Note: the PDK is modified. The flow below ran on ASAP7 with modified .lib files, in which the cells' delays, pin capacitances and power were randomly rescaled. The results are therefore not those of the original ASAP7. The other PDK files (.lef, .gds, wire RC) are unchanged.

===== src/rtl/machdem_pkg.sv =====
// Shared state encoding and default widths for the counter run controller.
package machdem_pkg;

  localparam int WIDTH_DEF   = 4;
  localparam int PRESC_W_DEF = 4;

  typedef enum logic [1:0] {
    ST_IDLE  = 2'd0,
    ST_CLEAR = 2'd1,
    ST_RUN   = 2'd2,
    ST_DONE  = 2'd3
  } state_t;

endpackage


===== src/rtl/machdem_presc.sv =====
// Prescaler: tick is high while the count equals the limit; the count wraps to 0 on tick and freezes on hold.
// Zero latency on tick (combinational compare of a register); no backpressure.
module machdem_presc #(
  parameter int PRESC_W = 4
) (
  input  logic               clk,
  input  logic               reset,
  input  logic               i_clr,
  input  logic               i_hold,
  input  logic [PRESC_W-1:0] i_limit,
  output logic               o_tick
);

  logic [PRESC_W-1:0] r_cnt;

  assign o_tick = (r_cnt == i_limit);

  always_ff @(posedge clk or negedge reset) begin
    if (!reset) begin
      r_cnt <= '0;
    end else if (i_clr) begin
      r_cnt <= '0;
    end else if (!i_hold) begin
      r_cnt <= o_tick ? '0 : r_cnt + PRESC_W'(1);
    end
  end

  // Limit is latched before counting starts, so the count can never pass it.
  a_no_overrun: assert property (@(posedge clk) disable iff (!reset)
    !i_clr |-> r_cnt <= i_limit);

endmodule


===== src/rtl/machdem_run_ctrl.sv =====
// Run controller: clear the counter, then enable it once every presc+1 clocks until q == target, then pulse done.
// start->CLEAR in 1 cycle, done target*(presc+1)+3 cycles after start; pause freezes the run, abort returns to IDLE.
module machdem_run_ctrl
  import machdem_pkg::*;
#(
  parameter int WIDTH   = WIDTH_DEF,
  parameter int PRESC_W = PRESC_W_DEF
) (
  input  logic               clk,
  input  logic               reset,
  input  logic               start,
  input  logic               abort,
  input  logic               pause,
  input  logic [WIDTH-1:0]   target,
  input  logic [PRESC_W-1:0] presc,
  input  logic [WIDTH-1:0]   cnt_q,
  output logic               cnt_clr,
  output logic               cnt_en,
  output logic               busy,
  output logic               done,
  output logic [1:0]         state_o
);

  state_t             r_state;
  logic [WIDTH-1:0]   r_target_l;
  logic [PRESC_W-1:0] r_presc_l;
  logic               w_match;
  logic               w_tick;

  assign w_match = (cnt_q == r_target_l);

  // Prescaler only advances in RUN, so it re-enters every run from zero.
  machdem_presc #(
    .PRESC_W (PRESC_W)
  ) u_presc (
    .clk     (clk),
    .reset   (reset),
    .i_clr   (r_state != ST_RUN),
    .i_hold  (pause),
    .i_limit (r_presc_l),
    .o_tick  (w_tick)
  );

  always_ff @(posedge clk or negedge reset) begin
    if (!reset) begin
      r_state    <= ST_IDLE;
      r_target_l <= '0;
      r_presc_l  <= '0;
    end else begin
      case (r_state)
        ST_IDLE: begin
          if (start && !abort) begin
            r_target_l <= target;
            r_presc_l  <= presc;
            r_state    <= ST_CLEAR;
          end
        end
        ST_CLEAR: r_state <= abort ? ST_IDLE : ST_RUN;
        ST_RUN: begin
          if (abort) begin
            r_state <= ST_IDLE;
          end else if (w_match) begin
            r_state <= ST_DONE;
          end
        end
        ST_DONE:  r_state <= ST_IDLE;
        default:  r_state <= ST_IDLE;
      endcase
    end
  end

  // Strobes to the counter are suppressed in the cycle abort is seen; done stays a pure state decode.
  assign cnt_clr = (r_state == ST_CLEAR) && !abort;
  assign cnt_en  = (r_state == ST_RUN) && !abort && !w_match && !pause && w_tick;
  assign busy    = (r_state != ST_IDLE);
  assign done    = (r_state == ST_DONE);
  assign state_o = r_state;

  a_done_one_cycle: assert property (@(posedge clk) disable iff (!reset)
    r_state == ST_DONE |=> r_state == ST_IDLE);

endmodule

===== config.mk =====
export PLATFORM = asap7
export DESIGN_NAME = machdem_run_ctrl
export DESIGN_NICKNAME = d
export VERILOG_FILES = /design/src/rtl/machdem_pkg.sv /design/src/rtl/machdem_presc.sv /design/src/rtl/machdem_run_ctrl.sv
export SDC_FILE = /design/constraint.sdc
export NUM_CORES = 1
export LEC_CHECK = 0
export BUFFER_PORTS_ARGS = -buffer_cell BUFx2_ASAP7_75t_R
export CAP_MARGIN = 10
export CORE_MARGIN = 1.5
export CORE_UTILIZATION = 58
export CORNER = WC
export DETAILED_ROUTE_END_ITERATION = 10
export PLACE_DENSITY = 0.9
export SYNTH_ARGS = -nofsm -noshare
export SYNTH_HDL_FRONTEND = slang
export SYNTH_SLANG_ARGS = --single-unit
export TNS_END_PERCENT = 1
export WC_NLDM_LIB_FILES = /design/modified/asap7sc7p5t_AO_RVT_SS_nldm_211120.lib /design/modified/asap7sc7p5t_INVBUF_RVT_SS_nldm_220122.lib /design/modified/asap7sc7p5t_OA_RVT_SS_nldm_211120.lib /design/modified/asap7sc7p5t_SIMPLE_RVT_SS_nldm_211120.lib /design/modified/asap7sc7p5t_SEQ_RVT_SS_nldm_220123.lib

===== constraint.sdc =====
# times in ps, capacitances in fF
create_clock -name clk -period 600 [get_ports clk]
set_clock_uncertainty 5 [all_clocks]
set_input_delay 60 -clock clk [delete_from_list [all_inputs] [get_ports clk]]
set_output_delay 60 -clock clk [all_outputs]
set_load 0.5 [all_outputs]

===== asap7_excerpts/config.mk =====
# Excerpt of asap7/config.mk
# A value set with ?= is a default, which the design's own settings replace.
export DONT_USE_CELLS          = *x1p*_ASAP7* *xp*_ASAP7*
export DONT_USE_CELLS          += SDF* ICG*
export IO_PLACER_H             ?= M4
export IO_PLACER_V             ?= M5
export MIN_ROUTING_LAYER       ?= M2
export MIN_CLK_ROUTING_LAYER   ?= M4
export MAX_ROUTING_LAYER       ?= M7

===== asap7_excerpts/tech.lef =====
# Excerpt of asap7/lef/asap7_tech_1x_201209.lef
LAYER M2
  TYPE ROUTING ;
  DIRECTION HORIZONTAL ;
  WIDTH 0.018 ;
  PITCH 0.045 0.036 ;
END M2
LAYER M3
  TYPE ROUTING ;
  DIRECTION VERTICAL ;
  PITCH 0.036 ;
  WIDTH 0.018 ;
END M3
LAYER M4
  TYPE ROUTING ;
  DIRECTION HORIZONTAL ;
  PITCH 0.048 ;
  WIDTH 0.024 ;
END M4
LAYER M5
  TYPE ROUTING ;
  DIRECTION VERTICAL ;
  PITCH 0.048 ;
  WIDTH 0.024 ;
END M5
LAYER M6
  TYPE ROUTING ;
  DIRECTION HORIZONTAL ;
  PITCH 0.064 ;
  WIDTH 0.032 ;
END M6
LAYER M7
  TYPE ROUTING ;
  DIRECTION VERTICAL ;
  PITCH 0.064 ;
  WIDTH 0.032 ;
  TYPE ROUTING ;
  DIRECTION VERTICAL ;
END M7
# Excerpt of asap7/lef/asap7sc7p5t_28_R_1x_220121a.lef
SITE asap7sc7p5t
  CLASS CORE ;
  SIZE 0.054 BY 0.270 ;
END asap7sc7p5t

===== asap7_excerpts/setRC.tcl =====
# Excerpt of asap7/setRC.tcl
# kohm/um and fF/um, for estimates until the routed wires are extracted.
set_layer_rc -layer M2 -resistance 4.62311E-02 -capacitance 1.84542E-01
set_layer_rc -layer M3 -resistance 3.63251E-02 -capacitance 1.53955E-01
set_layer_rc -layer M4 -resistance 2.03083E-02 -capacitance 1.89434E-01
set_layer_rc -layer M5 -resistance 1.93005E-02 -capacitance 1.71593E-01
set_layer_rc -layer M6 -resistance 1.18619E-02 -capacitance 1.76146E-01
set_layer_rc -layer M7 -resistance 1.25311E-02 -capacitance 1.47030E-01
set_wire_rc -signal -resistance 3.23151E-02 -capacitance 1.73323E-01
set_wire_rc -clock -resistance 5.13971E-02 -capacitance 1.44549E-01

===== asap7_excerpts/modified/cells.lib =====
/* modified .lib (not the original values) */
/* Excerpt of the modified library that the flow read. Cells: for some kinds of gate, the type with
   the most total area after synthesis of the first run. It also covers part of the worst setup path
   after synthesis of the first run. Some of that path's arcs have their delay table, with only the
   index points near the path's slews and loads. Of an arc's conditions, only those that set its
   delay on the path are kept. Further tables are examples, with their first few index points only.
   All files have the units and conditions of the first. Everything else is left out. */
/* /design/modified/asap7sc7p5t_AO_RVT_SS_nldm_211120.lib (modified) */
library (asap7sc7p5t_AO_RVT_SS_nldm_211120) {
  delay_model : table_lookup;
  capacitive_load_unit (1,ff);
  leakage_power_unit : "1pW";
  time_unit : "1ps";
  voltage_unit : "1V";
  nom_voltage : 0.63;
  lu_table_template (delay_template_7x7_x1) {
    variable_1 : input_net_transition;
    variable_2 : total_output_net_capacitance;
  }
  cell (AO21x1_ASAP7_75t_R) {
    area : 0.08748;
    leakage_power () {
      value : 606.317;
    }
    pin (Y) {
      direction : output;
      function : "(A1 * A2) + (B)";
      timing () {
        related_pin : "A1";
        timing_sense : positive_unate;
        timing_type : combinational;
        cell_rise (delay_template_7x7_x1) {
          index_1 ("5, 10");
          index_2 ("0.72, 1.44");
          values ( \
            "36.7956, 44.6255", \
            "38.6786, 46.513" \
          );
        }
      }
    }
    pin (A1) {
      direction : input;
      capacitance : 0.45791;
      rise_capacitance : 0.45791;
      fall_capacitance : 0.451283;
    }
    pin (A2) {
      direction : input;
      capacitance : 0.470144;
      rise_capacitance : 0.469932;
      fall_capacitance : 0.470144;
    }
    pin (B) {
      direction : input;
      capacitance : 0.470935;
      rise_capacitance : 0.467553;
      fall_capacitance : 0.470935;
    }
  }
}
/* /design/modified/asap7sc7p5t_INVBUF_RVT_SS_nldm_220122.lib (modified) */
library (asap7sc7p5t_INVBUF_RVT_SS_nldm_211120) {
  lu_table_template (delay_template_7x7_x1) {
    variable_1 : input_net_transition;
    variable_2 : total_output_net_capacitance;
  }
  cell (BUFx12f_ASAP7_75t_R) {
    area : 0.26244;
    pin (Y) {
      direction : output;
      function : "A";
      timing () {
        related_pin : "A";
        timing_sense : positive_unate;
        timing_type : combinational;
        cell_fall (delay_template_7x7_x1) {
          index_1 ("40, 80, 160");
          index_2 ("5.76, 11.52");
          values ( \
            "33.0328, 36.3086", \
            "42.198, 45.6497", \
            "54.3579, 58.1672" \
          );
        }
      }
    }
    pin (A) {
      direction : input;
      capacitance : 1.58833;
      rise_capacitance : 1.58833;
      fall_capacitance : 1.58762;
    }
  }
  cell (BUFx2_ASAP7_75t_R) {
    area : 0.0729;
    leakage_power () {
      value : 1301.27;
    }
    pin (Y) {
      direction : output;
      function : "A";
    }
    pin (A) {
      direction : input;
      capacitance : 0.369745;
      rise_capacitance : 0.369745;
      fall_capacitance : 0.369654;
    }
  }
  cell (INVx1_ASAP7_75t_R) {
    area : 0.04374;
    leakage_power () {
      value : 318.221;
    }
    pin (Y) {
      direction : output;
      function : "!A";
      timing () {
        related_pin : "A";
        timing_sense : negative_unate;
        timing_type : combinational;
        cell_rise (delay_template_7x7_x1) {
          index_1 ("5, 10, 20");
          index_2 ("0.72, 1.44");
          values ( \
            "15.5002, 22.8123", \
            "18.2606, 25.6232", \
            "23.7276, 31.2449" \
          );
        }
      }
    }
    pin (A) {
      direction : input;
      capacitance : 0.520889;
      rise_capacitance : 0.520889;
      fall_capacitance : 0.520301;
    }
  }
}
/* /design/modified/asap7sc7p5t_OA_RVT_SS_nldm_211120.lib (modified) */
library (asap7sc7p5t_OA_RVT_SS_nldm_211120) {
  lu_table_template (delay_template_7x7_x1) {
    variable_1 : input_net_transition;
    variable_2 : total_output_net_capacitance;
  }
  cell (OA211x2_ASAP7_75t_R) {
    area : 0.11664;
    leakage_power () {
      value : 1459.07;
    }
    pin (Y) {
      direction : output;
      function : "(A1 * B * C) + (A2 * B * C)";
      timing () {
        related_pin : "C";
        timing_sense : positive_unate;
        timing_type : combinational;
        when : "(A1 * A2 * B)";
        cell_fall (delay_template_7x7_x1) {
          index_1 ("40, 80");
          index_2 ("1.44, 2.88");
          values ( \
            "94.0733, 102.77", \
            "115.003, 123.59" \
          );
        }
      }
    }
    pin (A1) {
      direction : input;
      capacitance : 0.502295;
      rise_capacitance : 0.49956;
      fall_capacitance : 0.502295;
    }
    pin (A2) {
      direction : input;
      capacitance : 0.534357;
      rise_capacitance : 0.534357;
      fall_capacitance : 0.533858;
    }
    pin (B) {
      direction : input;
      capacitance : 0.405086;
      rise_capacitance : 0.405086;
      fall_capacitance : 0.399528;
    }
    pin (C) {
      direction : input;
      capacitance : 0.416423;
      rise_capacitance : 0.416423;
      fall_capacitance : 0.408779;
    }
  }
}
/* /design/modified/asap7sc7p5t_SIMPLE_RVT_SS_nldm_211120.lib (modified) */
library (asap7sc7p5t_SIMPLE_RVT_SS_nldm_211120) {
  lu_table_template (delay_template_7x7_x1) {
    variable_1 : input_net_transition;
    variable_2 : total_output_net_capacitance;
  }
  power_lut_template (power_template_7x7_x1) {
    variable_1 : input_transition_time;
    variable_2 : total_output_net_capacitance;
  }
  cell (AND5x1_ASAP7_75t_R) {
    area : 0.11664;
    leakage_power () {
      value : 440.482;
    }
    pin (Y) {
      direction : output;
      function : "(A * B * C * D * E)";
      timing () {
        related_pin : "A";
        timing_sense : positive_unate;
        timing_type : combinational;
        cell_rise (delay_template_7x7_x1) {
          index_1 ("5, 10");
          index_2 ("5.76, 11.52, 23.04");
          values ( \
            "107.862, 156.221, 250.863", \
            "109.148, 157.53, 252.118" \
          );
        }
      }
      internal_power () {
        related_pin : "E";
        rise_power (power_template_7x7_x1) {
          index_1 ("5, 10");
          index_2 ("5.76, 11.52, 23.04");
          values ( \
            "0.17897, 0.181572, 0.182909", \
            "0.17749, 0.180089, 0.181464" \
          );
        }
      }
    }
    pin (A) {
      direction : input;
      capacitance : 0.40406;
      rise_capacitance : 0.402593;
      fall_capacitance : 0.40406;
    }
    pin (B) {
      direction : input;
      capacitance : 0.363792;
      rise_capacitance : 0.363792;
      fall_capacitance : 0.355847;
    }
    pin (C) {
      direction : input;
      capacitance : 0.36268;
      rise_capacitance : 0.36268;
      fall_capacitance : 0.353317;
    }
    pin (D) {
      direction : input;
      capacitance : 0.362438;
      rise_capacitance : 0.362438;
      fall_capacitance : 0.353595;
    }
    pin (E) {
      direction : input;
      capacitance : 0.394375;
      rise_capacitance : 0.394375;
      fall_capacitance : 0.383605;
    }
  }
  cell (NAND2x1_ASAP7_75t_R) {
    area : 0.08748;
    leakage_power () {
      value : 509.95;
    }
    pin (Y) {
      direction : output;
      function : "(!A) + (!B)";
      timing () {
        related_pin : "A";
        timing_sense : negative_unate;
        timing_type : combinational;
        cell_rise (delay_template_7x7_x1) {
          index_1 ("5, 10, 20");
          index_2 ("0.72, 1.44, 2.88");
          values ( \
            "24.6068, 32.4093, 47.6855", \
            "27.3097, 35.1791, 50.5188", \
            "33.1252, 40.9469, 56.287" \
          );
        }
      }
    }
    pin (A) {
      direction : input;
      capacitance : 0.943397;
      rise_capacitance : 0.943397;
      fall_capacitance : 0.910268;
    }
    pin (B) {
      direction : input;
      capacitance : 0.942933;
      rise_capacitance : 0.942839;
      fall_capacitance : 0.942933;
    }
  }
  cell (NOR3x1_ASAP7_75t_R) {
    area : 0.16038;
    leakage_power () {
      value : 1145.98;
    }
    pin (Y) {
      direction : output;
      function : "(!A * !B * !C)";
      timing () {
        related_pin : "A";
        timing_sense : negative_unate;
        timing_type : combinational;
        cell_rise (delay_template_7x7_x1) {
          index_1 ("5, 10, 20");
          index_2 ("0.72, 1.44");
          values ( \
            "18.4821, 24.8864", \
            "19.8995, 26.3732", \
            "23.3583, 29.6525" \
          );
        }
      }
    }
    pin (A) {
      direction : input;
      capacitance : 1.33558;
      rise_capacitance : 1.33558;
      fall_capacitance : 1.33051;
    }
    pin (B) {
      direction : input;
      capacitance : 1.29465;
      rise_capacitance : 1.25583;
      fall_capacitance : 1.29465;
    }
    pin (C) {
      direction : input;
      capacitance : 1.24592;
      rise_capacitance : 1.1995;
      fall_capacitance : 1.24592;
    }
  }
  cell (OR5x1_ASAP7_75t_R) {
    area : 0.11664;
    pin (Y) {
      direction : output;
      function : "(A) + (B) + (C) + (D) + (E)";
      timing () {
        related_pin : "C";
        timing_sense : positive_unate;
        timing_type : combinational;
        cell_fall (delay_template_7x7_x1) {
          index_1 ("10, 20, 40");
          index_2 ("1.44, 2.88");
          values ( \
            "73.098, 83.9669", \
            "74.8787, 85.7149", \
            "78.1819, 89.0261" \
          );
        }
      }
    }
    pin (A) {
      direction : input;
      capacitance : 0.483058;
      rise_capacitance : 0.483058;
      fall_capacitance : 0.480976;
    }
    pin (B) {
      direction : input;
      capacitance : 0.434739;
      rise_capacitance : 0.428503;
      fall_capacitance : 0.434739;
    }
    pin (C) {
      direction : input;
      capacitance : 0.433194;
      rise_capacitance : 0.425076;
      fall_capacitance : 0.433194;
    }
    pin (D) {
      direction : input;
      capacitance : 0.434474;
      rise_capacitance : 0.424912;
      fall_capacitance : 0.434474;
    }
    pin (E) {
      direction : input;
      capacitance : 0.47167;
      rise_capacitance : 0.461119;
      fall_capacitance : 0.47167;
    }
  }
  cell (OR5x2_ASAP7_75t_R) {
    area : 0.13122;
    leakage_power () {
      value : 644.227;
    }
    pin (Y) {
      direction : output;
      function : "(A) + (B) + (C) + (D) + (E)";
    }
    pin (A) {
      direction : input;
      capacitance : 0.482378;
      rise_capacitance : 0.482378;
      fall_capacitance : 0.475361;
    }
    pin (B) {
      direction : input;
      capacitance : 0.432073;
      rise_capacitance : 0.428502;
      fall_capacitance : 0.432073;
    }
    pin (C) {
      direction : input;
      capacitance : 0.430421;
      rise_capacitance : 0.424835;
      fall_capacitance : 0.430421;
    }
    pin (D) {
      direction : input;
      capacitance : 0.432765;
      rise_capacitance : 0.425255;
      fall_capacitance : 0.432765;
    }
    pin (E) {
      direction : input;
      capacitance : 0.470521;
      rise_capacitance : 0.460639;
      fall_capacitance : 0.470521;
    }
  }
  cell (TIEHIx1_ASAP7_75t_R) {
    area : 0.04374;
    leakage_power () {
      value : 0.56426;
    }
    pin (H) {
      direction : output;
      function : "1";
    }
  }
  cell (XOR2x1_ASAP7_75t_R) {
    area : 0.17496;
    pin (Y) {
      direction : output;
      function : "(A * !B) + (!A * B)";
      timing () {
        related_pin : "A";
        timing_sense : positive_unate;
        timing_type : combinational;
        when : "!B";
        cell_fall (delay_template_7x7_x1) {
          index_1 ("10, 20");
          index_2 ("0.72, 1.44, 2.88");
          values ( \
            "42.5024, 46.1552, 52.1316", \
            "45.358, 49.0087, 55.0256" \
          );
        }
      }
    }
    pin (A) {
      direction : input;
      capacitance : 1.08384;
      rise_capacitance : 1.08384;
      fall_capacitance : 1.07128;
    }
    pin (B) {
      direction : input;
      capacitance : 1.08976;
      rise_capacitance : 1.08976;
      fall_capacitance : 1.05403;
    }
  }
  cell (XOR2x2_ASAP7_75t_R) {
    area : 0.16038;
    leakage_power () {
      value : 2369.9;
    }
    pin (Y) {
      direction : output;
      function : "(A * !B) + (!A * B)";
      internal_power () {
        related_pin : "B";
        when : "!A";
        rise_power (power_template_7x7_x1) {
          index_1 ("5, 10");
          index_2 ("1.44, 2.88");
          values ( \
            "0.173756, 0.179071", \
            "0.172689, 0.17779" \
          );
        }
      }
    }
    pin (A) {
      direction : input;
      capacitance : 0.652386;
      rise_capacitance : 0.6033;
      fall_capacitance : 0.652386;
    }
    pin (B) {
      direction : input;
      capacitance : 0.69389;
      rise_capacitance : 0.69389;
      fall_capacitance : 0.687727;
    }
  }
}
/* /design/modified/asap7sc7p5t_SEQ_RVT_SS_nldm_220123.lib (modified) */
library (asap7sc7p5t_SEQ_RVT_SS_nldm_220123) {
  lu_table_template (delay_template_7x7) {
    variable_1 : input_net_transition;
    variable_2 : total_output_net_capacitance;
  }
  power_lut_template (passive_power_template_7x1) {
    variable_1 : input_transition_time;
  }
  cell (DFFASRHQNx1_ASAP7_75t_R) {
    area : 0.37908;
    leakage_power () {
      value : 2883.16;
    }
    pin (QN) {
      direction : output;
      function : "IQN";
      timing () {
        related_pin : "CLK";
        timing_sense : non_unate;
        timing_type : rising_edge;
        cell_fall (delay_template_7x7) {
          index_1 ("5, 10");
          index_2 ("0.72, 1.44, 2.88");
          values ( \
            "70.7039, 78.9346, 91.4267", \
            "72.3161, 80.5654, 93.06" \
          );
        }
      }
    }
    pin (CLK) {
      direction : input;
      capacitance : 0.325487;
      rise_capacitance : 0.325487;
      fall_capacitance : 0.325047;
      internal_power () {
        when : "(!D * !RESETN * !SETN * !QN)";
        rise_power (passive_power_template_7x1) {
          index_1 ("5, 10");
          values ( \
            "0.333261, 0.330793" \
          );
        }
      }
    }
    pin (D) {
      direction : input;
      capacitance : 0.395858;
      rise_capacitance : 0.395858;
      fall_capacitance : 0.39127;
    }
    pin (RESETN) {
      direction : input;
      capacitance : 0.528019;
      rise_capacitance : 0.528019;
      fall_capacitance : 0.525799;
    }
    pin (SETN) {
      direction : input;
      capacitance : 0.769807;
      rise_capacitance : 0.769807;
      fall_capacitance : 0.769425;
    }
    ff (IQN,IQNN) {
      clear : "!SETN";
      clocked_on : "CLK";
      next_state : "!D";
      preset : "!RESETN";
    }
  }
}

Results with the modified .lib:
**Word level (Yosys, flattened, before mapping)**

Cells that the tools add are included.

- Add/subtract/negate cells: 1
- Eq/ne operators: 9
- Mux-type cells: 8
- Reduce and logical (&&, ||, !) cells: 13

Operator list:

| cell | number |
|---|---|
| 4-bit 2-to-1 mux | 3 |
| 4-bit equality test | 2 |
| 2-bit 2-to-1 mux | 4 |
| 2-bit one-hot mux with 4 select lines | 1 |
| 1-bit logical AND | 6 |
| 4-bit by 1-bit adder with 4-bit output, second input constant | 1 |
| 2-bit equality test, second input constant | 2 |
| 2-bit inequality test, second input constant | 2 |
| 2-bit AND reduction | 2 |
| 1-bit logical NOT | 3 |
| 3-bit inequality test, second input constant | 1 |
| 2-bit by 1-bit equality test with 1-bit output, second input constant | 1 |
| 2-bit logical NOT | 1 |
| 2-bit by 1-bit inequality test with 1-bit output, second input constant | 1 |
| 2-bit nonzero test | 1 |

- Bits in registers: 14
- Input bits: 17
- Output and inout port bits: 6
- Logic and storage cells: 35

**Longest topological paths before layout**

Gate-level depths: netlist of the first run.

- Depth after elaboration: 5
- Gate-level depth with buffers: 5
- Depth with buffers taken out: 3

**By module**

From an unflattened synthesis of the first run, not the netlist that was laid out.

- Cells, all modules: 89
- Area total of the unflattened synthesis: 12.830 um2

By module, submodules not included:

| module | times used | cells each | area an instance (um2) | sequential area each (um2) |
|---|---|---|---|---|
| machdem_run_ctrl | 1 | 60 | 8.544 | 3.791 |
| machdem_presc | 1 | 29 | 4.287 | 1.516 |

**Worst setup path before layout of the first run**

OpenSTA, ideal clock, no wires.

- Path type: register to register
- Start: reg u_presc.r_cnt[0]
- End: reg u_presc.r_cnt[3]
- Setup time: 13.1 ps
- Arrival: 335.2 ps
- Data required time: 581.9 ps
- Path slack: 246.6 ps
- Cell stages (with the launch flop): 5
- Buffers on the path: 1
- Clock period less this slack: 353.4 ps
- Cell sequence: DFFASRHQNx1 BUFx12f XOR2x1 OR5x1 OA211x2

- Word-level cells in the longest chain between the ends: 4
- Elaborated cells on any way between the ends: 5
- Classes of those cells: add/sub (1); eq/ne (1); mux (3)

Ends and longest elaborated chain:

| what | RTL line | source |
|---|---|---|
| start, declared | machdem_presc.sv:14 | `logic [PRESC_W-1:0] r_cnt;` |
| start signal, assigned | machdem_presc.sv:24 | `r_cnt <= o_tick ? '0 : r_cnt + PRESC_W'(1);` |
| 4-bit by 1-bit adder with 4-bit output or 4-bit equality test (tied branches) | machdem_presc.sv:24, machdem_presc.sv:16 |  |
| 4-bit 2-to-1 mux (*) | machdem_presc.sv:24 |  |
| 4-bit 2-to-1 mux (*) | machdem_presc.sv:23 | `end else if (!i_hold) begin` |
| 4-bit 2-to-1 mux (*) | machdem_presc.sv:21 | `end else if (i_clr) begin` |

Mark *: on every way between the ends. The rest lies on a longest branch, timed or not. The select of a mux whose other input is x is not followed.
A chain may end at the register's enable or synchronous reset.

**Worst setup path in the final report of the first run**

- Start: reg u_presc.r_cnt[0]
- End: out cnt_en

- Word-level cells in the longest chain between the ends: 2

Ends and longest elaborated chain:

| what | RTL line | source |
|---|---|---|
| 4-bit equality test | machdem_presc.sv:16 | `assign o_tick = (r_cnt == i_limit);` |
| 1-bit logical AND | machdem_run_ctrl.sv:74 | `assign cnt_en = (r_state == ST_RUN) && !abort && !w_match && !pause && w_tick;` |
| end, declared | machdem_run_ctrl.sv:18 | `output logic cnt_en,` |

No other way between the ends.

**The excerpt's cells in the synthesized netlist of the first run**

Cells by type:

| cell | number | total area (um2) |
|---|---|---|
| DFFASRHQNx1 | 14 | 5.307 |
| XOR2x2 | 8 | 1.283 |
| AND5x1 | 9 | 1.050 |
| AO21x1 | 8 | 0.700 |
| BUFx2 | 8 | 0.583 |
| INVx1 | 13 | 0.569 |
| NOR3x1 | 2 | 0.321 |
| BUFx12f | 1 | 0.262 |
| OR5x2 | 2 | 0.262 |
| OA211x2 | 2 | 0.233 |
| XOR2x1 | 1 | 0.175 |
| OR5x1 | 1 | 0.117 |
| NAND2x1 | 1 | 0.087 |
| TIEHIx1 | 1 | 0.044 |
| other types (18) | 25 | 2.712 |
| all cells | 96 | 13.705 |

**Slew, load and delay along the worst setup path after synthesis of the first run**

OpenSTA, ideal clock, no wires.

- Path type: register to register
- Launch clock arrival: 0.0 ps

Arcs:

| cell | timing arc | edge in and out | slew at the input (ps) | output load (fF) | cell delay (ps) |
|---|---|---|---|---|---|
| DFFASRHQNx1 | CLK->QN | rise->fall | 0.0 | 1.59 | 78.6 |
| BUFx12f | A->Y | fall->fall | 40.8 | 6.77 | 33.8 |
| XOR2x1 | A->Y | fall->fall | 13.3 | 1.30 | 46.4 |
| OR5x1 | C->Y | fall->fall | 31.3 | 2.66 | 86.0 |
| OA211x2 | C->Y | fall->fall | 45.3 | 0.39 | 90.5 |

- Arrival: 335.2 ps
- Data required time: 581.9 ps
- Path slack: 246.6 ps

Results with the modified .lib:
==> flow_metrics.py, run 1 <==
metrics = {
    "place": {
        "dp_hpwl_microns": 207.8,
        "portBuffers": 22,
        "routabilityCongestion": 0.5641,
    },
    "yosys": {
        "syn_inst": 96,
        "synth_top_area_share": 0.3872,
        "synth_area_sq_um": 13.71,
        "synth-seq-cells": 14,
        "synth-async-reset-ratio": 1.000,
        "avgSynthCellArea_sq_um": 0.1428,
        "yosysWarnings": 1,
        "synth.largest_area_cell": "DFFASRHQNx1",
        "seq_area_frac_synth": 0.3872,
        "synth.area.top_cells": "DFFASRHQNx1 (39%), XOR2x2 (9.4%), AND5x1 (7.7%)",
        "ys_types": 32,
        "synth_flop_cell": "DFFASRHQNx1",
    },
    "routing": {
        "vias": 989,
        "wire_per_inst_microns": 1.652,
        "antenna_left": 0,
        "wirelength_microns": 261,
        "drc": 0,
        "viasPerCell": 6.259,
        "drt-initial-drc-count": 26,
        "firstDrtPassIters": 3,
    },
    "floorplan": {
        "coreArea_sq_um": 22.06,
        "rows": 17,
        "io_pins": 23,
        "die_area_sq_um": 61.80,
        "fp.dieH_microns": 7.861,
        "fp.dieW_microns": 7.861,
        "start_util": 0.6213,
    },
    "pwr": {
        "p_leak_nw": 86.18,
        "power_frac_clock": 0.257,
        "internal-power_mw": 0.05595,
        "p_per_area_nw_per_um2": 4394,
        "pwr-share-seq": 0.477,
        "p_comb_frac": 0.265,
        "irDropWorstVdd_v": 0.002220,
        "netSwitchingFraction": 0.2092,
        "finalPower_mw": 0.07086,
        "netSwitchingPower_mw": 0.01482,
    },
    "global_routing": {
        "grt_pass1_vias": 972,
        "track_usage": 0.05695,
        "grt_max_degree": 18,
        "grt_overflow": 0,
        "grt_pass1_wl_microns": 441,
    },
    "timing": {
        "worst_slew_pin_slew_ps": 160.8,
        "period_needed_ps": 466.2,
        "relSlewSlack": 0.4976,
        "slew_violations": 0,
        "setup_viol": 0,
        "max_freq_mhz": 2145,
        "fin_tns_setup_ps": 0,
        "finalCritPeriodShare": 0.7770,
        "hold_viol": 0,
        "rsz0062_at_grt": "no",
    },
    "setup_path": {
        "crit_arrival_ps": 401,
        "setup.worst_path.start": "u_presc.r_cnt[0]",
        "critPathMaxFanout": 8,
        "regToRegEndpoint": "u_presc.r_cnt[3]",
        "rrSetupSlack_ps": 179,
        "cp.required_ps": 535,
        "cp-endpoint": "cnt_en",
        "startpoint_type": "flip-flop",
        "path_class": "reg2out",
        "reg2reg_from": "state_o[1]",
        "reg2regPathDepth": 3,
        "crit_path_end_kind": "output port",
    },
    "cts": {
        "clk_latency_ps": 53,
        "htree_levels": 1,
        "cts_buffers": 3,
        "cts_buffer_depth": 2,
        "cts_tree": "built",
        "cts.sinks": 14,
        "post-cts-setup-buffers": 0,
        "ctsResizeCount": 0,
        "cts-root-buf": "BUFx2",
        "clk_pin_slew_ps": 30,
        "ctsHoldBuffers": 0,
    },
    "final_layout": {
        "fillers": 115,
        "syn_to_final_growth_pct": 17.66,
        "antenna_cells": 0,
        "drive_above_1_share": 0.4032,
        "final_nets": 142,
    },
    "worst_hold_path": {
        "hp-class": "in2async",
    },
    "job": {
        "drv_cap": 0,
    },
    "run_status": {
        "outcome": "finished clean",
    },
}
-- area by class of cell --
cell class | count | area [sq um] | area share
tie cells | 14 | 0.6124 | 0.03797
repair buffers | 22 | 1.604 | 0.09946
well taps | 34 | 0.9914 | 0.06148
inverters | 15 | 0.6853 | 0.04250
multi-input cells | 55 | 6.590 | 0.4087
clock buffers | 4 | 0.3353 | 0.02080
flip-flops and latches | 14 | 5.307 | 0.3291
-- metrics by stage --
stage	hold WS [ps]	utilization	cells	cell area [sq um]	setup slack, ps
floorplan	30.14	-	109	14.27	246.6
global placement	65.67	0.7158	154	15.79	202.1
detailed placement	66.36	0.7158	154	15.79	189.9
CTS	4.007	0.7310	158	16.13	136.1
global route	0.3433	0.7310	158	16.13	117.1
finish	2.175	0.7310	158	16.13	133.8
-- sequential cells by signal, summed over array words and instances, names as in the netlist --
| name | count |
|---|---|
| state_o | 2 |
| r_target_l | 4 |
| u_presc.r_cnt | 4 |
| r_presc_l | 4 |
-- power groups by stage --
stage | sequential, mW | combinational (mW) | clock (mW)
finish | 0.0338 | 0.0188 | 0.0182
global route | 0.0341 | 0.0196 | 0.0192
CTS | 0.0338 | 0.0187 | 0.0182
detailed placement | 0.0344 | 0.0186 | 0
global placement | 0.0343 | 0.0183 | 0
floorplan | 0.0328 | 0.0171 | 0
-- cell usage in the layout, fill, tap and decap left out, drive strengths merged, types with 3 or more instances in the layout --
master     Yosys  routed
AND2           3       3
AND5           9       9
XOR2           9       9
DFFASRHQN     14      14
BUF           11      26
AO21           8       8
INV           15      15
AND3           3       3
OR5            3       3
TIEHI          1      14
-- cells by family (layout without fill, tap and decap cells) --
family / Yosys count / after routing / synth area share
flops: 14 / 14 / 0.3872
compound gates: 16 / 16 / 0.1362
buf+inv: 26 / 41 / 0.1287
xor+xnor: 9 / 9 / 0.1064
other cells: 1 / 14 / 0.003191
simple gates: 30 / 30 / 0.2383
-- worst min path at each step --
stage	to	from	cells after the start
after detailed placement	u_presc.r_cnt[0]	reset	1
after global placement	u_presc.r_cnt[1]	reset	1
final	u_presc.r_cnt[0]	reset	1
after floorplan	r_presc_l[0]	reset	0
after CTS	r_target_l[1]	reset	1
after global routing	u_presc.r_cnt[0]	reset	1
-- synth_stat cells (all sizes together) (2+ instances only) --
master and number:
AND4 2, AND2 3, INV 15, BUF 11
AO21 8, OR3 2, OA211 2, AND5 9
NOR2 2, OR4 2, NOR3 2, AND3 3
OR5 3, DFFASRHQN 14, XOR2 9
-- worst max-delay path, stage by stage, from the launching register on --
cell         delay, ps
DFFASRHQNx1        125
XOR2x1              67
OR5x1               94
NOR3x1              29
BUFx2               32
-- per-layer routing --
layer	vias up	global-route usage	routed length, microns
M7	-	0	0
M6	0	0	0
M5	0	0.02659	18
M4	17	0.02615	30
M3	63	0.1197	132
M2	532	0.1057	80
M1	377	-	-
No activity file was read; power rests on OpenSTA's default activity.
==> run 2, diff against run 1 <==
--- a/config.mk
+++ b/config.mk
@@ -8,10 +8,10 @@
 export BUFFER_PORTS_ARGS = -buffer_cell BUFx2_ASAP7_75t_R
 export CAP_MARGIN = 10
 export CORE_MARGIN = 1.5
-export CORE_UTILIZATION = 58
+export CORE_UTILIZATION = 54
 export CORNER = WC
 export DETAILED_ROUTE_END_ITERATION = 10
-export PLACE_DENSITY = 0.9
+export PLACE_DENSITY = 0.85
 export SYNTH_ARGS = -nofsm -noshare
 export SYNTH_HDL_FRONTEND = slang
 export SYNTH_SLANG_ARGS = --single-unit
==> constraint.sdc (replaced) <==
# times in ps, capacitances in fF
create_clock -name clk -period 430 [get_ports clk]
set_clock_uncertainty 5 [all_clocks]
set_input_delay 43 -clock clk [delete_from_list [all_inputs] [get_ports clk]]
set_output_delay 43 -clock clk [all_outputs]
set_load 0.5 [all_outputs]
Results with the modified .lib:
==> run 2 against run 1 <==
Against the previous run:
- setup slack lost 120 ps
- combinational power grew 59%
- die area grew 4.5%
- sequential cell count is the same
- sequential power grew 35%
- clock power grew 44%
- total power grew 43%
==> flow_metrics.py, run 2 (synthesized netlist as in run 1, its figures left out) <==
metrics = {
    "run_status": {
        "outcome": "finished clean",
    },
    "timing": {
        "slew_violations": 0,
        "setup_viol": 0,
        "relSlewSlack": 0.5140,
        "max_freq_mhz": 2420,
        "hold_slack_ps": 3.672,
        "fin_tns_setup_ps": 0,
        "rsz0062_at_grt": "no",
        "hold_viol": 0,
        "period_needed_ps": 413.2,
        "worst_slew_pin_slew_ps": 155.5,
        "finalCritPeriodShare": 0.9610,
    },
    "setup_path": {
        "reg2regPathDepth": 3,
        "cpMaxStageDelayCell": "DFFASRHQNx1",
        "crit_path_end_kind": "output port",
        "startpoint_type": "flip-flop",
        "rrSetupSlack_ps": 75,
        "path_class": "reg2out",
        "worst-path-stages": 4,
        "critPathMaxFanout": 4,
        "max_stage_delay_ps": 98,
        "cp_num_buf_inv": 1,
        "cp.required_ps": 382,
        "crit_arrival_ps": 365,
        "cp_cell_sequence": "XOR2x2 > OR5x1 > NOR3x1 > BUFx2",
        "critPathTopFamily": "simple AND/OR/NAND/NOR gates",
    },
    "global_routing": {
        "grt_pass1_wl_microns": 444,
        "track_usage": 0.05273,
        "grt_pass1_vias": 1012,
        "grt_max_degree": 17,
        "grt_overflow": 0,
    },
    "floorplan": {
        "fp.dieH_microns": 8.037,
        "rows": 18,
        "start_util": 0.5615,
        "fp.dieW_microns": 8.037,
        "io_pins": 23,
        "die_area_sq_um": 64.59,
        "coreArea_sq_um": 24.41,
    },
    "cts": {
        "htree_levels": 1,
        "clk_pin_slew_ps": 34,
        "cts_tree": "built",
        "cts_buffers": 3,
        "cts_buffer_depth": 2,
        "clk_latency_ps": 55,
        "cts.sinks": 14,
        "cts-root-buf": "BUFx2",
    },
    "routing": {
        "viasPerCell": 6.133,
        "wire_per_inst_microns": 1.645,
        "antenna_left": 0,
        "firstDrtPassIters": 4,
        "drc": 0,
        "wirelength_microns": 273,
        "wl_m3_microns": 141,
        "drt-initial-drc-count": 46,
        "wl_m2_microns": 84,
        "highest_layer": "M5",
        "vias": 1018,
        "m4_length_microns": 29,
    },
    "place": {
        "dp_hpwl_microns": 214.7,
        "portBuffers": 22,
        "routabilityCongestion": 0.4957,
    },
    "worst_hold_path": {
        "hp-class": "in2async",
    },
    "final_layout": {
        "syn_to_final_growth_pct": 23.94,
        "multi_input_area_sq_um": 6.590,
        "layout_commonest_cell": "BUFx2",
        "mostFrequentLayoutCells": "BUFx2 (26), DFFASRHQNx1 (14), TIEHIx1 (14)",
        "top_regs": "r_presc_l (4), r_target_l (4), u_presc.r_cnt (4)",
        "final_nets": 148,
        "seq_area_sq_um": 5.307,
        "antenna_cells": 0,
        "drive_above_1_share": 0.4308,
        "fillers": 129,
    },
    "job": {
        "drv_cap": 0,
    },
    "pwr": {
        "p_per_area_nw_per_um2": 5981,
        "irDropWorstVdd_v": 0.002991,
        "p_leak_nw": 101.0,
    },
}
-- run 2: metrics by stage --
| stage | util | power (mW) | worst slack, ps | instances | cell area (sq um) |
|---|---|---|---|---|---|
| 2_1_floorplan | - | 0.06955 | 76.62 | 109 | 14.27 |
| 3_3_place_gp | 0.6732 | 0.07545 | 76.39 | 160 | 16.43 |
| 3_5_place_dp | 0.6732 | 0.07600 | 66.24 | 160 | 16.43 |
| 4_1_cts | 0.6900 | 0.1015 | 10.06 | 165 | 16.84 |
| 5_1_grt | 0.6959 | 0.1042 | 4.393 | 166 | 16.99 |
| 6_report | 0.6959 | 0.1016 | 16.78 | 166 | 16.99 |
-- run 2: path summary, 6_finish.rpt --
kind,end,start
min in group clk,u_presc.r_cnt[1],pause
worst max-delay path,cnt_en,u_presc.r_cnt[3]
max in group asynchronous,u_presc.r_cnt[2],reset
worst min register to register,r_target_l[0],r_target_l[0]
worst min-delay path,u_presc.r_cnt[3],reset
worst max register to register,u_presc.r_cnt[3],u_presc.r_cnt[3]
-- run 2: where the power goes --
| part | total, mW | internal, mW | switching, mW |
|---|---|---|---|
| Sequential | 0.0455 | 0.0427 | 0.00280 |
| Clock | 0.0262 | 0.0176 | 0.00866 |
| Combinational | 0.0298 | 0.0198 | 0.00996 |
-- run 2: cell type report --
cell class                 count  area share
sequential                    14      0.3124
inverter                      15     0.04034
tap                           36     0.06180
tie                           14     0.03605
timing repair buffer          28      0.1416
clock buffer                   4     0.01974
multi-input combinational     55      0.3880
-- run 2: worst register-to-register path, stage by stage, from the launching register on --
cell	delay, ps
DFFASRHQNx1	98
XOR2x2	64
OR5x1	91
OA211x2	94
-- run 2: timing repair --
item / 4_1_cts / 5_1_grt
setup buffers: 0 / 1
setup endpoints to repair: 0 / 1
gates resized for setup: 0 / 0
hold buffers: 1 / 0
endpoints found under the hold margin: 14 / 0
-- run 2: routing by layer --
| layer | vias up | global-route usage |
|---|---|---|
| M4 | 17 | 0.01984 |
| M7 | - | 0 |
| M5 | 0 | 0.03466 |
| M2 | 542 | 0.09738 |
| M3 | 71 | 0.1071 |
| M6 | 0 | 0 |
| M1 | 388 | - |
==> run 3, diff against run 2 <==
--- a/config.mk
+++ b/config.mk
@@ -7,8 +7,10 @@
 export LEC_CHECK = 0
 export BUFFER_PORTS_ARGS = -buffer_cell BUFx2_ASAP7_75t_R
 export CAP_MARGIN = 10
+export CELL_PAD_IN_SITES_DETAIL_PLACEMENT = 1
+export CELL_PAD_IN_SITES_GLOBAL_PLACEMENT = 1
 export CORE_MARGIN = 1.5
-export CORE_UTILIZATION = 54
+export CORE_UTILIZATION = 43
 export CORNER = WC
 export DETAILED_ROUTE_END_ITERATION = 10
 export PLACE_DENSITY = 0.85
Results with the modified .lib:
==> run 3 against run 2 <==
Against the previous run:
- via count decreased by 1.9%
- sequential cell count unchanged
- critical path depth unchanged
- sequential share of layout area increased by 0.054 points
- routed wire length increased by 1.1%
- global-route usage decreased by 0.55 points
- critical endpoint unchanged
==> flow_metrics.py, run 3 (synthesized netlist as in run 1, its figures left out) <==
metrics = {
    "run_status": {
        "outcome": "finished clean",
    },
    "place": {
        "portBuffers": 22,
        "placed_cell_area_sq_um": 16.55,
        "routabilityCongestion": 0.4851,
        "dp_hpwl_microns": 226.7,
        "dp_slack_ps": 66.38,
    },
    "final_layout": {
        "syn_to_final_growth_pct": 23.72,
        "layout_commonest_cell": "BUFx2",
        "mostFrequentLayoutCells": "BUFx2 (26), DFFASRHQNx1 (14), TIEHIx1 (14)",
        "antenna_cells": 0,
        "post-route-cell-area_sq_um": 16.96,
        "fillers": 233,
        "top_regs": "r_presc_l (4), r_target_l (4), u_presc.r_cnt (4)",
        "drive_above_1_share": 0.4264,
        "final_nets": 147,
    },
    "setup_path": {
        "crit_arrival_ps": 368,
        "crit_path_end_kind": "output port",
        "startpoint_type": "flip-flop",
        "cp.required_ps": 382,
        "path_class": "reg2out",
        "critPathMaxFanout": 5,
    },
    "routing": {
        "firstDrtPassIters": 2,
        "drc": 0,
        "wirelength_microns": 276,
        "viasPerCell": 5.911,
        "wire_per_inst_microns": 1.633,
        "drt-initial-drc-count": 16,
        "antenna_left": 0,
        "vias": 999,
    },
    "worst_hold_path": {
        "hp-class": "in2async",
    },
    "cts": {
        "clk_pin_slew_ps": 33,
        "cts-root-buf": "BUFx2",
        "ctsResizeCount": 0,
        "post-cts-setup-buffers": 0,
        "htree_levels": 1,
        "cts_tree": "built",
        "clk_latency_ps": 53,
        "cts.sinks": 14,
        "cts_buffer_depth": 2,
        "cts_buffers": 3,
    },
    "timing": {
        "max_freq_mhz": 2404,
        "worst_slew_pin_slew_ps": 152.8,
        "finalWorstSetupSlack_ps": 14.07,
        "hold_viol": 0,
        "fin_tns_setup_ps": 0,
        "period_needed_ps": 415.9,
        "setup_viol": 0,
        "rsz0062_at_grt": "no",
        "relSlewSlack": 0.5226,
        "slew_violations": 0,
        "finalCritPeriodShare": 0.9673,
    },
    "global_routing": {
        "track_usage": 0.04721,
        "grt_pass1_vias": 987,
        "grt_max_degree": 17,
        "grt_overflow": 0,
        "grt_pass1_wl_microns": 465,
    },
    "job": {
        "drv_cap": 0,
    },
    "floorplan": {
        "start_util": 0.4519,
        "die_area_sq_um": 74.74,
        "io_pins": 23,
        "fp.dieW_microns": 8.645,
        "fp.dieH_microns": 8.645,
        "coreArea_sq_um": 30.33,
        "rows": 20,
    },
    "pwr": {
        "p_per_area_nw_per_um2": 5983,
        "finalPower_mw": 0.1015,
        "p_leak_nw": 97.79,
        "irDropWorstVdd_v": 0.002876,
    },
}
## run 3: changes by cell type in the layout (fill, tap and decap cells not counted), sizes merged
cell	before	now
BUF	32	31
## run 3: area by class of cell
| cell class | instances | area (sq um) | area share |
|---|---|---|---|
| Tap cell | 40 | 1.166 | 0.06879 |
| Tie cell | 14 | 0.6124 | 0.03611 |
| Multi-Input combinational cell | 55 | 6.590 | 0.3887 |
| Clock buffer | 4 | 0.3353 | 0.01978 |
| Inverter | 15 | 0.6853 | 0.04041 |
| Sequential cell | 14 | 5.307 | 0.3130 |
| Timing Repair Buffer | 27 | 2.260 | 0.1333 |
## run 3: repair_timing
| item | 4_1_cts | 5_1_grt |
|---|---|---|
| endpoints found under the hold margin | 14 | 0 |
| endpoints found under the setup margin | 0 | 1 |
| hold buffers | 1 | 0 |
## run 3: final timing paths
check                                 start          endpoint  slack [ps]  depth (start not counted)
max                        u_presc.r_cnt[2]            cnt_en          14                          4
min                                   reset     r_target_l[3]           6                          2
max reg2reg                u_presc.r_cnt[2]  u_presc.r_cnt[3]          74                          3
min reg2reg                   r_target_l[2]     r_target_l[2]         119                          2
max in group asynchronous             reset     r_target_l[0]         392                          2
min in group clk                      pause  u_presc.r_cnt[1]          54                          3
## run 3: where the power goes
group	leakage, nW	switching [mW]	internal, mW	total [mW]
sequential	21.4	0.00278	0.0427	0.0455
clock	3.25	0.00839	0.0176	0.0260
combinational	73.2	0.0101	0.0198	0.0300
total	97.8	0.0213	0.0801	0.101
## run 3: stage by stage
stage / utilization / std cells / hold slack (ps)
after detailed placement: 0.5457 / 164 / 50.84
final: 0.5591 / 169 / 5.853
after global placement: 0.5457 / 164 / 50.11
after CTS: 0.5591 / 169 / 7.148
after global routing: 0.5591 / 169 / 6.689
after floorplan: - / 109 / 13.14
## run 3: critical path, stage by stage (launching register included)
cell and delay, ps:
DFFASRHQNx1 106, XOR2x2 64, OR5x1 83, NOR3x1 29
BUFx2 32
## run 3: metal layers
metal | GRT usage | wire, microns | vias to the layer above
M1 | - | - | 386
M2 | 0.09426 | 101 | 547
M3 | 0.09537 | 135 | 52
M4 | 0.01879 | 21 | 14
M5 | 0.02181 | 17 | 0
M6 | 0 | 0 | 0
M7 | 0 | 0 | -
